**src/rtl/uart_mem_responder_pkg.sv**
```systemverilog
// Shared encodings for the UART monitor memory responder: FSM states and memory target select.
package uart_mem_responder_pkg;

  localparam logic [2:0] ST_IDLE    = 3'd0;
  localparam logic [2:0] ST_RD_ADR  = 3'd1;
  localparam logic [2:0] ST_RD_DATA = 3'd2;
  localparam logic [2:0] ST_RD_RET  = 3'd3;
  localparam logic [2:0] ST_WR      = 3'd4;
  localparam logic [2:0] ST_WR_RET  = 3'd5;
  localparam logic [2:0] ST_RELEASE = 3'd6;

  // Meaning of u_read_w / u_write_w as driven by the UART command decoder.
  localparam logic MEM_SEL_IMEM = 1'b1;
  localparam logic MEM_SEL_DMEM = 1'b0;

endpackage

```
**src/rtl/uart_mem_responder.sv**
```systemverilog
// Runs one UART-monitor read/write on imem or dmem while the CPU is halted; read pulse 3 cycles, write pulse 2 cycles after request.
// Requests are levels held until their pulse; cpu_run=1 stalls new requests in IDLE only.
module uart_mem_responder
  import uart_mem_responder_pkg::*;
#(
  parameter int IWIDTH = 14,
  parameter int DWIDTH = 14
) (
  input  logic              clk,
  input  logic              rst_n,
  input  logic              u_read_req,
  input  logic              u_read_w,
  input  logic [31:0]       u_read_adr,
  output logic              read_valid,
  output logic [31:0]       read_data,
  input  logic              u_write_req,
  input  logic              u_write_w,
  input  logic [31:0]       u_write_adr,
  input  logic [31:0]       u_write_data,
  output logic              write_finish,
  input  logic              cpu_run,
  output logic              mon_busy,
  output logic [IWIDTH-1:0] i_adr,
  output logic              i_re,
  output logic              i_we,
  output logic [31:0]       i_wdata,
  input  logic [31:0]       i_rdata,
  output logic [DWIDTH-1:0] d_adr,
  output logic              d_re,
  output logic              d_we,
  output logic [31:0]       d_wdata,
  input  logic [31:0]       d_rdata
);

  logic [2:0] r_state;
  logic       r_sel;

  // Write wins when both requests are raised together.
  wire        w_wr_go  = !cpu_run && u_write_req;
  wire        w_rd_go  = !cpu_run && u_read_req && !u_write_req;
  wire        w_go_sel = u_write_req ? u_write_w : u_read_w;
  wire [31:0] w_go_adr = u_write_req ? u_write_adr : u_read_adr;

  // Byte-lane bits and bits above the memory depth are dropped on purpose.
  wire        w_unused_adr_bits = ^{u_read_adr, u_write_adr};

  always_ff @(posedge clk or negedge rst_n) begin
    if (!rst_n) begin
      r_state      <= ST_IDLE;
      r_sel        <= MEM_SEL_DMEM;
      read_valid   <= 1'b0;
      read_data    <= '0;
      write_finish <= 1'b0;
      mon_busy     <= 1'b0;
      i_adr        <= '0;
      i_re         <= 1'b0;
      i_we         <= 1'b0;
      i_wdata      <= '0;
      d_adr        <= '0;
      d_re         <= 1'b0;
      d_we         <= 1'b0;
      d_wdata      <= '0;
    end else begin
      i_re         <= 1'b0;
      i_we         <= 1'b0;
      d_re         <= 1'b0;
      d_we         <= 1'b0;
      read_valid   <= 1'b0;
      write_finish <= 1'b0;
      case (r_state)
        ST_IDLE: begin
          if (w_wr_go || w_rd_go) begin
            r_sel    <= w_go_sel;
            mon_busy <= 1'b1;
            r_state  <= w_wr_go ? ST_WR : ST_RD_ADR;
            if (w_go_sel == MEM_SEL_IMEM) begin
              i_adr <= w_go_adr[IWIDTH+1:2];
              i_re  <= w_rd_go;
              i_we  <= w_wr_go;
              if (w_wr_go) i_wdata <= u_write_data;
            end else begin
              d_adr <= w_go_adr[DWIDTH+1:2];
              d_re  <= w_rd_go;
              d_we  <= w_wr_go;
              if (w_wr_go) d_wdata <= u_write_data;
            end
          end
        end
        ST_RD_ADR: r_state <= ST_RD_DATA;
        ST_RD_DATA: begin
          read_data  <= (r_sel == MEM_SEL_IMEM) ? i_rdata : d_rdata;
          read_valid <= 1'b1;
          r_state    <= ST_RD_RET;
        end
        ST_RD_RET: r_state <= ST_RELEASE;
        ST_WR: begin
          write_finish <= 1'b1;
          r_state      <= ST_WR_RET;
        end
        ST_WR_RET: r_state <= ST_RELEASE;
        ST_RELEASE: begin
          // A request still held from the finished access must not restart it.
          if (!u_read_req && !u_write_req) begin
            mon_busy <= 1'b0;
            r_state  <= ST_IDLE;
          end
        end
        default: begin
          mon_busy <= 1'b0;
          r_state  <= ST_IDLE;
        end
      endcase
    end
  end

endmodule

```
**config.mk**
```make
export PLATFORM = ihp-sg13g2
export DESIGN_NAME = uart_mem_responder
export DESIGN_NICKNAME = d
export VERILOG_FILES = /design/src/rtl/uart_mem_responder_pkg.sv /design/src/rtl/uart_mem_responder.sv
export SDC_FILE = /design/constraint.sdc
export NUM_CORES = 1
export LEC_CHECK = 0
export BUFFER_PORTS_ARGS = -buffer_cell sg13g2_buf_2
export CAP_MARGIN = 20
export CORE_MARGIN = 17
export CORE_UTILIZATION = 51
export CTS_CLUSTER_SIZE = 6
export DETAILED_ROUTE_END_ITERATION = 12
export GPL_ROUTABILITY_DRIVEN = 0
export PLACE_DENSITY = 0.91
export SLEW_MARGIN = 20
export SYNTH_ARGS = -nofsm -noshare
export SYNTH_HDL_FRONTEND = slang
export SYNTH_SLANG_ARGS = --single-unit
```
**constraint.sdc**
```tcl
create_clock -name clk -period 3.38 [get_ports clk]
set_input_delay 1.014 -clock clk [delete_from_list [all_inputs] [get_ports clk]]
set_output_delay 1.014 -clock clk [all_outputs]
set_load 0.1 [all_outputs]
```
# --- Word-level counts from Yosys, hierarchy flattened ---
# Index checks and enable logic that the tools add are counted.
totals:
  word_cells: 66
  out_inout_bits: 131
  inputBits: 167
  reg_bits: 135
classes:
  n_bitwise: 2
  reduce_logical: 18
  eq_ne: 8
  muxes: 24
ops:
  columns: ["cell", "count"]
  rows:
  - ["32-bit two-way mux", 1]
  - ["3-bit one-hot mux with 6 select lines", 1]
  - ["1-bit two-way mux", 17]
  - ["16-bit two-way mux", 1]
  - ["3-bit equality test (second input constant)", 3]
  - ["3-bit two-way mux", 3]
  - ["3-bit AND reduction", 3]
  - ["4-bit AND reduction", 2]
  - ["3-bit by 2-bit equality test with 1-bit output (second input constant)", 2]
  - ["5-bit OR reduction", 1]
  - ["1-bit logical AND", 4]
  - ["2-bit inequality test (second input constant)", 2]
  - ["2-bit AND reduction", 2]
  - ["3-bit by 1-bit equality test with 1-bit output (second input constant)", 1]
  - ["1-bit zero test", 3]
  - ["3-bit zero test", 1]
  - ["1-bit one-hot mux with 3 select lines", 1]
  - ["1-bit NOT", 2]
  - ["2-bit OR reduction", 1]
  - ["1-bit logical OR", 1]

# --- Longest topological paths before layout ---
# Gate-level depths: netlist of the first run.
logic_depth:
  word_depth: 6
  depth_mapped: 7
  depth_no_buf: 4

# --- Least setup slack after synthesis of the first run ---
# No wires, ideal clock.
synth_path:
  path_type: "input port to flip-flop"
  start: "input port cpu_run"
  end: "register d_wdata[10]"
  setup_ps: 126
  t_arrival_ps: 1732
  required_ps: 3254
  cell_stages: 6
  n_path_buf: 2
  path_slack_ps: 1522
  path_cell_list: "nor4_2 -> nand2b_2 -> nor4_2 -> buf_8 -> buf_16 -> mux2_1"
synth_via:
  elab_chain_cells: 5
  elab_cells_between_ends: 6
  classes_between: "reduce/logical (6)"
synth_rtl:
  columns: ["element", "line_no", "source"]
  rows:
  - ["start: declaration", "uart_mem_responder.sv:21", "input logic cpu_run,"]
  - ["1-bit zero test *", "uart_mem_responder.sv:39, uart_mem_responder.sv:40", null]
  - ["1-bit logical AND (2 in a row)", "uart_mem_responder.sv:40", "wire w_rd_go = !cpu_run && u_read_req && !u_write_req;"]
  - ["1-bit logical OR", "uart_mem_responder.sv:72", "if (w_wr_go || w_rd_go) begin"]
  - ["4-bit AND reduction (no source line) *", null, null]
  - ["end signal: assignment", "uart_mem_responder.sv:85", "if (w_wr_go) d_wdata <= u_write_data;"]
  - ["end: declaration", "uart_mem_responder.sv:31", "output logic [31:0] d_wdata,"]
# Every way passes the cells marked *; elsewhere a longest branch is shown, timed or not.
# A chain may end at the register's enable or synchronous reset.

# --- Worst setup path in the final report of the first run ---
layout_path:
  start: "input port cpu_run"
  end: "register d_wdata[27]"
# Same word-level chain as after synthesis.

==> flow_summary.ini, run 1 <==
[logic_synthesis]
synthesis.area_um2 = 10460
synth_area_leader_cell = dfrbpq_1
ys_seq_area_frac = 0.6323
syn_nets = 603
synth_xor_xnor_area_share = 0
yosys_register_bits = 135
synthTopCellsByArea = dfrbpq_1, mux2_1, a21oi_1
post-synth-top-area-fraction = 0.6323
yosys.area_share.simple = 0.07528
syn_inst = 436
synth_comb_area_leader = multiplexers
synth_compound_area_frac = 0.05984
syn_avg_cell_area_um2 = 23.99
yosysWarnings = 1
yosysUniqueCellTypes = 24
synth.area.mux_share = 0.1839

[grt]
grt.total_usage = 0.09852
antenna_found_initial = 0
grt_max_degree = 17
grt_overflow = 0
grt_pass1_wl_mm = 34.82
grt_pass1_vias = 4621

[run_status]
status = complete, but fails checks
violations = max-fanout violations

[pwr]
p_per_area_nw_per_um2 = 610.6
p_leak_nw = 486.4
vdd_drop_max_v = 0.005769

[placement]
dpl.hpwl_mm = 19.19
port_buffers = 261
place_inst = 723
placed_area_um2 = 12760

[timing]
final-setup-viol-count = 0
slew_violations = 0
min_period_over_period = 0.6576
tns_ps = 0
timing.hold.ws_ps = 294.7
period_needed_ps = 2223
worst_slew_pin_slew_ps = 441.0
slew_headroom = 0.8241
fmax_ghz = 0.4499
hold_viol = 0
rsz0062_at_grt = no
drv_fanout = 1
fin_skew_ps = 13.47

[clock_network]
insertion_delay_ps = 360
clk_pin_slew_ps = 20
ctsHoldBuffers = 0
h-tree-depth = 5
clkSinkCount = 135
cts_resized = 0
cts_made_buffers = 49
root_buffer = buf_8
clockBufferDepth = 3
cts_tree = done
postCtsSetupRepairBufs = 0

[final_layout]
final_common_cell = buf_2
drive_gt1_frac = 0.4056
final_cells = 779
final_area_um2 = 14300
area_growth_pct = 36.74
antenna_cells = 0
most-common-layout-cells = buf_2, dfrbpq_1, mux2_1
layout.nets = 941

[worst_hold_path]
hold_start = mon_busy
hold_path_class = reg -> reg
hold_depth = 2
min_to = mon_busy

[floorplan]
floorplan.rows = 37
initial_core_util = 0.5246
core_um2 = 19940
die_h_um = 177.2
die_w_um = 177.2
die_area_um2 = 31400
nWellTaps = 0
io_pins = 298

[detailed_routing]
wl_per_cell_um = 30.76
drc = 0
wl_metal4_um = 475
antenna_left = 0
wl_metal3_mm = 9.467
routed_wirelength_mm = 23.96
dr_total_vias = 4443
via_per_inst = 5.703
dr.pass1.iters = 5
drtIter0Drc = 229
metal2Wirelength_mm = 14.01

[critical_path]
worstSetupEndpointType = register
critPathArrivalTime_ps = 2470
r2r_setup_slack_ps = 1590
criticalPathCategory = in -> reg
reg2reg_from = r_state[2]
r2r_cells = 6
startpoint_type = input pin
crit_required_ps = 3620
critPathMaxFanout = 8
reg2reg_to = d_wdata[27]

[flow_run]
cap_violations = 0
-- worst max path at each step --
stage	slack, ps	cells past startpoint	to	startpoint
floorplan	1520	6	d_wdata[10]	cpu_run
global placement	850	7	d_wdata[30]	cpu_run
detailed placement	790	7	d_wdata[0]	cpu_run
CTS	1160	7	d_wdata[26]	cpu_run
global route	1070	7	d_wdata[0]	cpu_run
finish	1160	7	d_wdata[27]	cpu_run
-- final cells by class --
cell class | count | area [um^2]
fill | 817 | 5636
multi-input combinational | 265 | 3337
timing repair buffer | 317 | 2778
inverter | 6 | 32.66
clock inverter | 7 | 38.10
clock buffer | 49 | 1504
sequential | 135 | 6613
-- report_power, final --
group          switching, mW  internal, mW
clock network          0.571          1.41
logic                   2.70         0.743
registers              0.246          3.07
total                   3.51          5.22
-- stage by stage --
stage | worst slack [ps] | power, mW | util
finish | 1157 | 8.734 | 0.7174
global route | 1066 | 9.020 | 0.7174
CTS | 1157 | 8.772 | 0.7174
detailed placement | 788.3 | 6.772 | 0.6400
global placement | 845.3 | 6.686 | 0.6400
floorplan | 1522 | 6.012 | -
-- state kept, by name (all words and copies together), names as in the netlist --
| register | flops |
|---|---|
| d_adr | 14 |
| i_wdata | 32 |
| d_we | 1 |
| r_state | 3 |
| d_re | 1 |
| i_we | 1 |
| write_finish | 1 |
| d_wdata | 32 |
| read_data | 32 |
| r_sel | 1 |
| mon_busy | 1 |
| i_re | 1 |
| read_valid | 1 |
| i_adr | 14 |
-- critical path, stage by stage --
cell and delay (ps):
buf_2 80, nor4_2 160, nand2b_2 140, nor4_2 380, buf_2 250, buf_1 230
mux2_1 210
-- per-layer routing --
metal / GRT usage / vias to the layer above / share of wire
Metal1: - / 2300 / -
Metal4: 0.001729 / 3 / 0.020
Metal5: 0 / - / 0.00025
Metal2: 0.2688 / 2051 / 0.58
Metal3: 0.1388 / 89 / 0.40
-- kinds of logic (layout without fill, tap and decap cells) --
group,after synthesis,in the layout
muxes,106,106
and+or+nand+nor,90,90
AOI/OAI and AO/OA,69,69
DFF,135,135
buffers and inverters,36,379
-- cells in the mapped netlist --
cell	count
nand3b_1	1
nor2b_1	1
nand2_1	3
nand3_1	3
o21ai_1	4
mux2_1	106
buf_8	4
nor4_2	2
buf_1	14
and2_1	34
buf_16	4
nor2_2	1
nor2_1	37
nor4_1	1
and3_1	1
nand2b_2	1
a21oi_1	65
nor3_1	3
dfrbpq_1	135
inv_1	6
buf_4	5
buf_2	3
nand4_1	1
nand2b_1	1
No activity file was read; power rests on OpenSTA's default activity.
==> run 2: changes to the inputs <==
--- a/config.mk
+++ b/config.mk
@@ -8,11 +8,11 @@
 export BUFFER_PORTS_ARGS = -buffer_cell sg13g2_buf_2
 export CAP_MARGIN = 20
 export CORE_MARGIN = 17
-export CORE_UTILIZATION = 51
+export CORE_UTILIZATION = 48
 export CTS_CLUSTER_SIZE = 6
 export DETAILED_ROUTE_END_ITERATION = 12
 export GPL_ROUTABILITY_DRIVEN = 0
-export PLACE_DENSITY = 0.91
+export PLACE_DENSITY = 0.86
 export SLEW_MARGIN = 20
 export SYNTH_ARGS = -nofsm -noshare
 export SYNTH_HDL_FRONTEND = slang
==> constraint.sdc (replaced) <==
create_clock -name clk -period 2.15 [get_ports clk]
set_input_delay 0.645 -clock clk [delete_from_list [all_inputs] [get_ports clk]]
set_output_delay 0.645 -clock clk [all_outputs]
set_load 0.1 [all_outputs]
==> run 2 against run 1 <==
  * The flow still finishes with violations (max-fanout violations)
  * Via count fell by 0.38%
  * Wire length fell by 0.82%
  * First-iteration DRC count shrank 6.1%
  * Cell count rose by 0.77%
  * Clock power rose by 58%
==> flow_summary.ini, run 2 (same netlist as run 1, synthesis figures left out) <==
[final_layout]
final_common_cell = buf_2
reg_top3 = d_wdata x32, i_wdata x32, read_data x32
fill_cells = 925
seqCellArea_um2 = 6613
multi_input_area_um2 = 3337
final_util = 0.6803
area_growth_pct = 37.22
most-common-layout-cells = buf_2, dfrbpq_1, mux2_1
drive_gt1_frac = 0.4038
layout.nets = 947
antenna_cells = 0

[floorplan]
die_w_um = 181.6
initial_core_util = 0.4958
die_h_um = 181.6
core_um2 = 21100
floorplan.rows = 38
nWellTaps = 0
io_pins = 298
die_area_um2 = 32990

[clock_network]
cts_tree = done
cts_resized = 0
clk_pin_slew_ps = 20
postCtsSetupRepairBufs = 0
insertion_delay_ps = 370
cts_made_buffers = 49
clkSinkCount = 135
ctsHoldBuffers = 0
clockBufferDepth = 3
root_buffer = buf_8
h-tree-depth = 5

[placement]
dpl.hpwl_mm = 18.83
port_buffers = 261

[critical_path]
critPathArrivalTime_ps = 1760
criticalPathCategory = in -> reg
r2r_setup_slack_ps = 700
startpoint_type = input pin
worstSetupEndpointType = register
crit_required_ps = 2400
critPathMaxFanout = 8

[detailed_routing]
wl_per_cell_um = 30.27
dr.pass1.iters = 4
drc = 0
dr_total_vias = 4426
via_per_inst = 5.638
drtIter0Drc = 215
antenna_left = 0
routed_wirelength_mm = 23.76

[run_status]
status = complete, but fails checks
violations = max-fanout violations

[timing]
fmax_ghz = 0.6587
drv_fanout = 1
rsz0062_at_grt = no
slew_violations = 0
fin_skew_ps = 13.45
slew_headroom = 0.8098
worst_slew_pin_slew_ps = 476.8
final-setup-viol-count = 0
tns_ps = 0
min_period_over_period = 0.7061
period_needed_ps = 1518
hold_viol = 0

[worst_hold_path]
hold_path_class = reg -> reg

[pwr]
clkPwrFrac = 0.227
combinationalPowerShare = 0.394
p_per_area_nw_per_um2 = 957.0
p_leak_nw = 556.9
switching_share = 0.4015
seqPwrFrac = 0.379
switching_power_mw = 5.516
intPower_mw = 8.221
vdd_drop_max_v = 0.008686

[grt]
grt.total_usage = 0.09479
grt_pass1_wl_mm = 35.46
grt_max_degree = 17
antenna_found_initial = 0
grt_pass1_vias = 4854
grt_overflow = 0

[flow_run]
cap_violations = 0
run 2: worst paths after layout:
check,startpoint,endpoint,cells after the start
max in group asynchronous,rst_n,i_wdata[19],3
min,read_data[8],read_data[8],2
max reg2reg,r_state[2],d_wdata[27],6
min reg2reg,read_data[8],read_data[8],2
min in group asynchronous,rst_n,d_wdata[6],2
max,cpu_run,d_wdata[27],7
run 2: per-layer routing:
layer	share of wire	GRT usage	wire, um	vias to the layer above
Metal1	-	-	-	2311
Metal2	0.57	0.2492	13510	2072
Metal4	0.011	0	269	0
Metal3	0.42	0.1425	9979	43
Metal5	0	0	0	-
run 2: layout make-up:
class | count | area share
clock buffer | 49 | 0.1048
clock inverter | 7 | 0.002655
inverter | 6 | 0.002275
multi-input combinational | 265 | 0.2325
sequential | 135 | 0.4608
timing repair buffer | 323 | 0.1971
run 2: critical path, cell delays in order:
cell and delay (ps):
buf_2 80, nor4_2 170, nand2b_2 130, nor4_2 110, buf_2 160, buf_1 250
mux2_1 220
run 2: power groups by stage:
stage                     clock network (mW)  registers [mW]  logic (mW)
after floorplan                            0            8.45       0.997
after global placement                     0            5.19        5.35
after detailed placement                   0            5.23        5.43
after CTS                               3.15            5.22        5.44
after global routing                    3.28            5.29        5.62
final                                   3.12            5.21        5.41
run 2: per-stage QoR:
| stage | setup slack (ps) | hold slack (ps) | power [mW] | cell area (um^2) | cells |
|---|---|---|---|---|---|
| after floorplan | 661.4 | 331.9 | 9.451 | 10460 | 436 |
| after global placement | 303.4 | 287.4 | 10.54 | 12810 | 729 |
| after detailed placement | 273.4 | 295.1 | 10.65 | 12810 | 729 |
| after CTS | 642.3 | 304.1 | 13.80 | 14350 | 785 |
| after global routing | 561.4 | 313.1 | 14.18 | 14350 | 785 |
| final | 631.9 | 303.2 | 13.74 | 14350 | 785 |
==> run 3: changes to the inputs <==
--- a/config.mk
+++ b/config.mk
@@ -5,14 +5,15 @@
 export SDC_FILE = /design/constraint.sdc
 export NUM_CORES = 1
 export LEC_CHECK = 0
+export ABC_AREA = 1
 export BUFFER_PORTS_ARGS = -buffer_cell sg13g2_buf_2
 export CAP_MARGIN = 20
 export CORE_MARGIN = 17
-export CORE_UTILIZATION = 48
+export CORE_UTILIZATION = 44
 export CTS_CLUSTER_SIZE = 6
 export DETAILED_ROUTE_END_ITERATION = 12
 export GPL_ROUTABILITY_DRIVEN = 0
-export PLACE_DENSITY = 0.86
+export PLACE_DENSITY = 0.82
 export SLEW_MARGIN = 20
 export SYNTH_ARGS = -nofsm -noshare
 export SYNTH_HDL_FRONTEND = slang
==> constraint.sdc (replaced) <==
create_clock -name clk -period 1.2 [get_ports clk]
set_input_delay 0.36 -clock clk [delete_from_list [all_inputs] [get_ports clk]]
set_output_delay 0.36 -clock clk [all_outputs]
set_load 0.1 [all_outputs]
==> run 3 against run 2 <==
  * The run still ends with max-fanout violations unresolved
  * Register-to-register slack got worse by 600 ps
  * Wire length rose by 18%
  * Worst setup slack got worse by 600 ps
  * Total power rose by 94%
  * Synthesized cell count rose by 49%
  * Clock power rose by 79%
  * Critical path type is now reg -> out
  * Largest cell class unchanged
==> flow_summary.ini, run 3 <==
[clock_network]
insertion_delay_ps = 370
cts_made_buffers = 49
cts_tree = done
root_buffer = buf_8
clk_pin_slew_ps = 20
h-tree-depth = 5
clkSinkCount = 135
clockBufferDepth = 3

[logic_synthesis]
synth_compound_area_frac = 0.07785
yosysUniqueCellTypes = 23
synth_comb_area_leader = simple AND/OR/NAND/NOR gates
post-synth-top-area-fraction = 0.5779
synth_xor_xnor_area_share = 0
synth_area_leader_cell = dfrbpq_1
yosys_register_bits = 135
synth.area.mux_share = 0.02220
synthesis.area_um2 = 11440
syn_inst = 650
syn_nets = 817
synthTopCellsByArea = dfrbpq_1, nand2_1, nand3_1
synth_common_cells = nand2_1, dfrbpq_1, nand3_1
ys_seq_area_frac = 0.5779
post-synth-top-count-cell = nand2_1
yosys.area_share.simple = 0.2217
synth_ff_type = dfrbpq_1
syn_avg_cell_area_um2 = 17.61
yosysWarnings = 1

[placement]
dpl.hpwl_mm = 21.71
port_buffers = 261
dpl_worst_slack_ps = -129.5
place_inst = 980

[final_layout]
layout.nets = 1203
most-common-layout-cells = buf_2, nand2_1, dfrbpq_1
final_cells = 1041
final_util = 0.6328
final_common_cell = buf_2
drive_gt1_frac = 0.3689
area_growth_pct = 41.16
antenna_cells = 0
reg_top3 = d_wdata x32, i_wdata x32, read_data x32

[run_status]
violations = max-fanout violations
status = complete, but fails checks

[timing]
fmax_ghz = 0.8597
tns_ps = 0
period_needed_ps = 1163
hold_viol = 0
drv_fanout = 1
min_period_over_period = 0.9693
slew_headroom = 0.8957
final-setup-viol-count = 0
slew_violations = 0
layout_setup_ws_ps = 36.79
worst_slew_pin_slew_ps = 261.6
fin_skew_ps = 13.73

[grt]
grt_max_degree = 17
use_metal3 = 0.1687
grt_pass1_wl_mm = 41.40
antenna_found_initial = 0
grt.total_usage = 0.09479
metal2_usage = 0.2139
grt_pass1_vias = 5784
top_usage_layer = Metal2
grtUsagemetal4 = 0.001162
grt_overflow = 0

[pwr]
power_mw = 26.68
intPower_mw = 15.54
p_per_area_nw_per_um2 = 1651
p_leak_nw = 737.2
combinationalPowerShare = 0.428
seqPwrFrac = 0.362
switching_share = 0.4176
vdd_drop_max_v = 0.01619
clkPwrFrac = 0.210
switching_power_mw = 11.14

[floorplan]
initial_core_util = 0.4483
floorplan.rows = 42
die_w_um = 195.3
die_h_um = 195.3
nWellTaps = 0
core_um2 = 25530
die_area_um2 = 38130
io_pins = 298

[critical_path]
cp_top_family = buffers and inverters
worstSetupEndpointType = output port
critPathMaxFanout = 2
critPathArrivalTime_ps = 800
crit_path_cell_trace = buf_2
startpoint_type = register
criticalPathCategory = reg -> out
crit_path_max_incr_delay_ps = 240
cp_num_buf_inv = 1
worst_path_max_delay_cell = buf_2
crit_required_ps = 840

[worst_hold_path]
hold_path_class = in -> reg

[detailed_routing]
routed_wirelength_mm = 28.14
drtIter0Drc = 267
antenna_left = 0
dr_total_vias = 5641
dr.pass1.iters = 4
via_per_inst = 5.419
drc = 0
wl_per_cell_um = 27.04

[flow_run]
cap_violations = 0
-- run 3: cell count changes after synthesis, sizes merged, moves of 2 or more --
| cell | change |
|---|---|
| a21oi | -32 |
| nand3 | +64 |
| o21ai | +60 |
| nor2 | +4 |
| mux2 | -92 |
| buf | +16 |
| nand2 | +165 |
| nor4 | -3 |
| and2 | -34 |
| inv | +34 |
| nor2b | +2 |
| nand2b | +30 |
-- run 3: layout make-up --
class | count | area [um^2]
Fill cell | 1240 | 9375
Sequential cell | 135 | 6615
Timing Repair Buffer | 381 | 4095
Multi-Input combinational cell | 429 | 3681
Clock buffer | 49 | 1504
Inverter | 40 | 219.5
Clock inverter | 7 | 38.10
-- run 3: path summary, 6_finish.rpt --
check | startpoint | end | depth (start not counted) | slack, ps
worst max-delay path | read_data[11] | read_data[11] | 1 | 40
worst min-delay path | u_write_data[24] | d_wdata[24] | 3 | 180
worst max register to register | r_state[0] | i_adr[7] | 7 | 100
worst min register to register | i_wdata[27] | i_wdata[27] | 2 | 280
max in group asynchronous | rst_n | read_data[7] | 3 | 570
min in group asynchronous | rst_n | read_data[1] | 2 | 330
-- run 3: cells by family after synthesis --
family | count (synthesis)
AND/OR/NAND/NOR | 317
flip-flops | 135
AO/OA/AOI/OAI | 98
buffers and inverters | 86
multiplexers | 14
-- run 3: timing repair --
item,CTS,global route
endpoints found under the setup margin,0,65
resized for setup,0,53
hold buffers,0,0
setup buffers,0,5
hold endpoints to repair,0,0
-- run 3: worst register-to-register path: stages (launching register included) --
cell and delay [ps]:
dfrbpq_2 220, nor3_2 150, nand2_2 100, nor2b_2 110, buf_2 130, buf_2 120, nand2_1 70, o21ai_1 60
-- run 3: layer usage --
metal	share of wire	wire, um	vias to the layer above
Metal1	-	-	3000
Metal5	0.00025	7	-
Metal3	0.49	13840	117
Metal4	0.019	530	4
Metal2	0.49	13760	2520
-- run 3: power by group through the flow --
stage / combinational (mW) / sequential [mW] / clock [mW]
detailed placement: 11.0 / 9.62 / 0
finish: 11.4 / 9.66 / 5.59
global placement: 10.9 / 9.58 / 0
global route: 11.9 / 9.81 / 5.87
CTS: 11.0 / 9.62 / 5.64
floorplan: 1.91 / 16.1 / 0
-- run 3: per-stage QoR --
step | hold WS (ps) | cell area (um^2)
2_1_floorplan | 300.6 | 11440
3_3_place_gp | 275.1 | 14290
3_5_place_dp | 277.8 | 14290
4_1_cts | 147.7 | 15830
5_1_grt | 129.2 | 16150
6_report | 175.4 | 16150
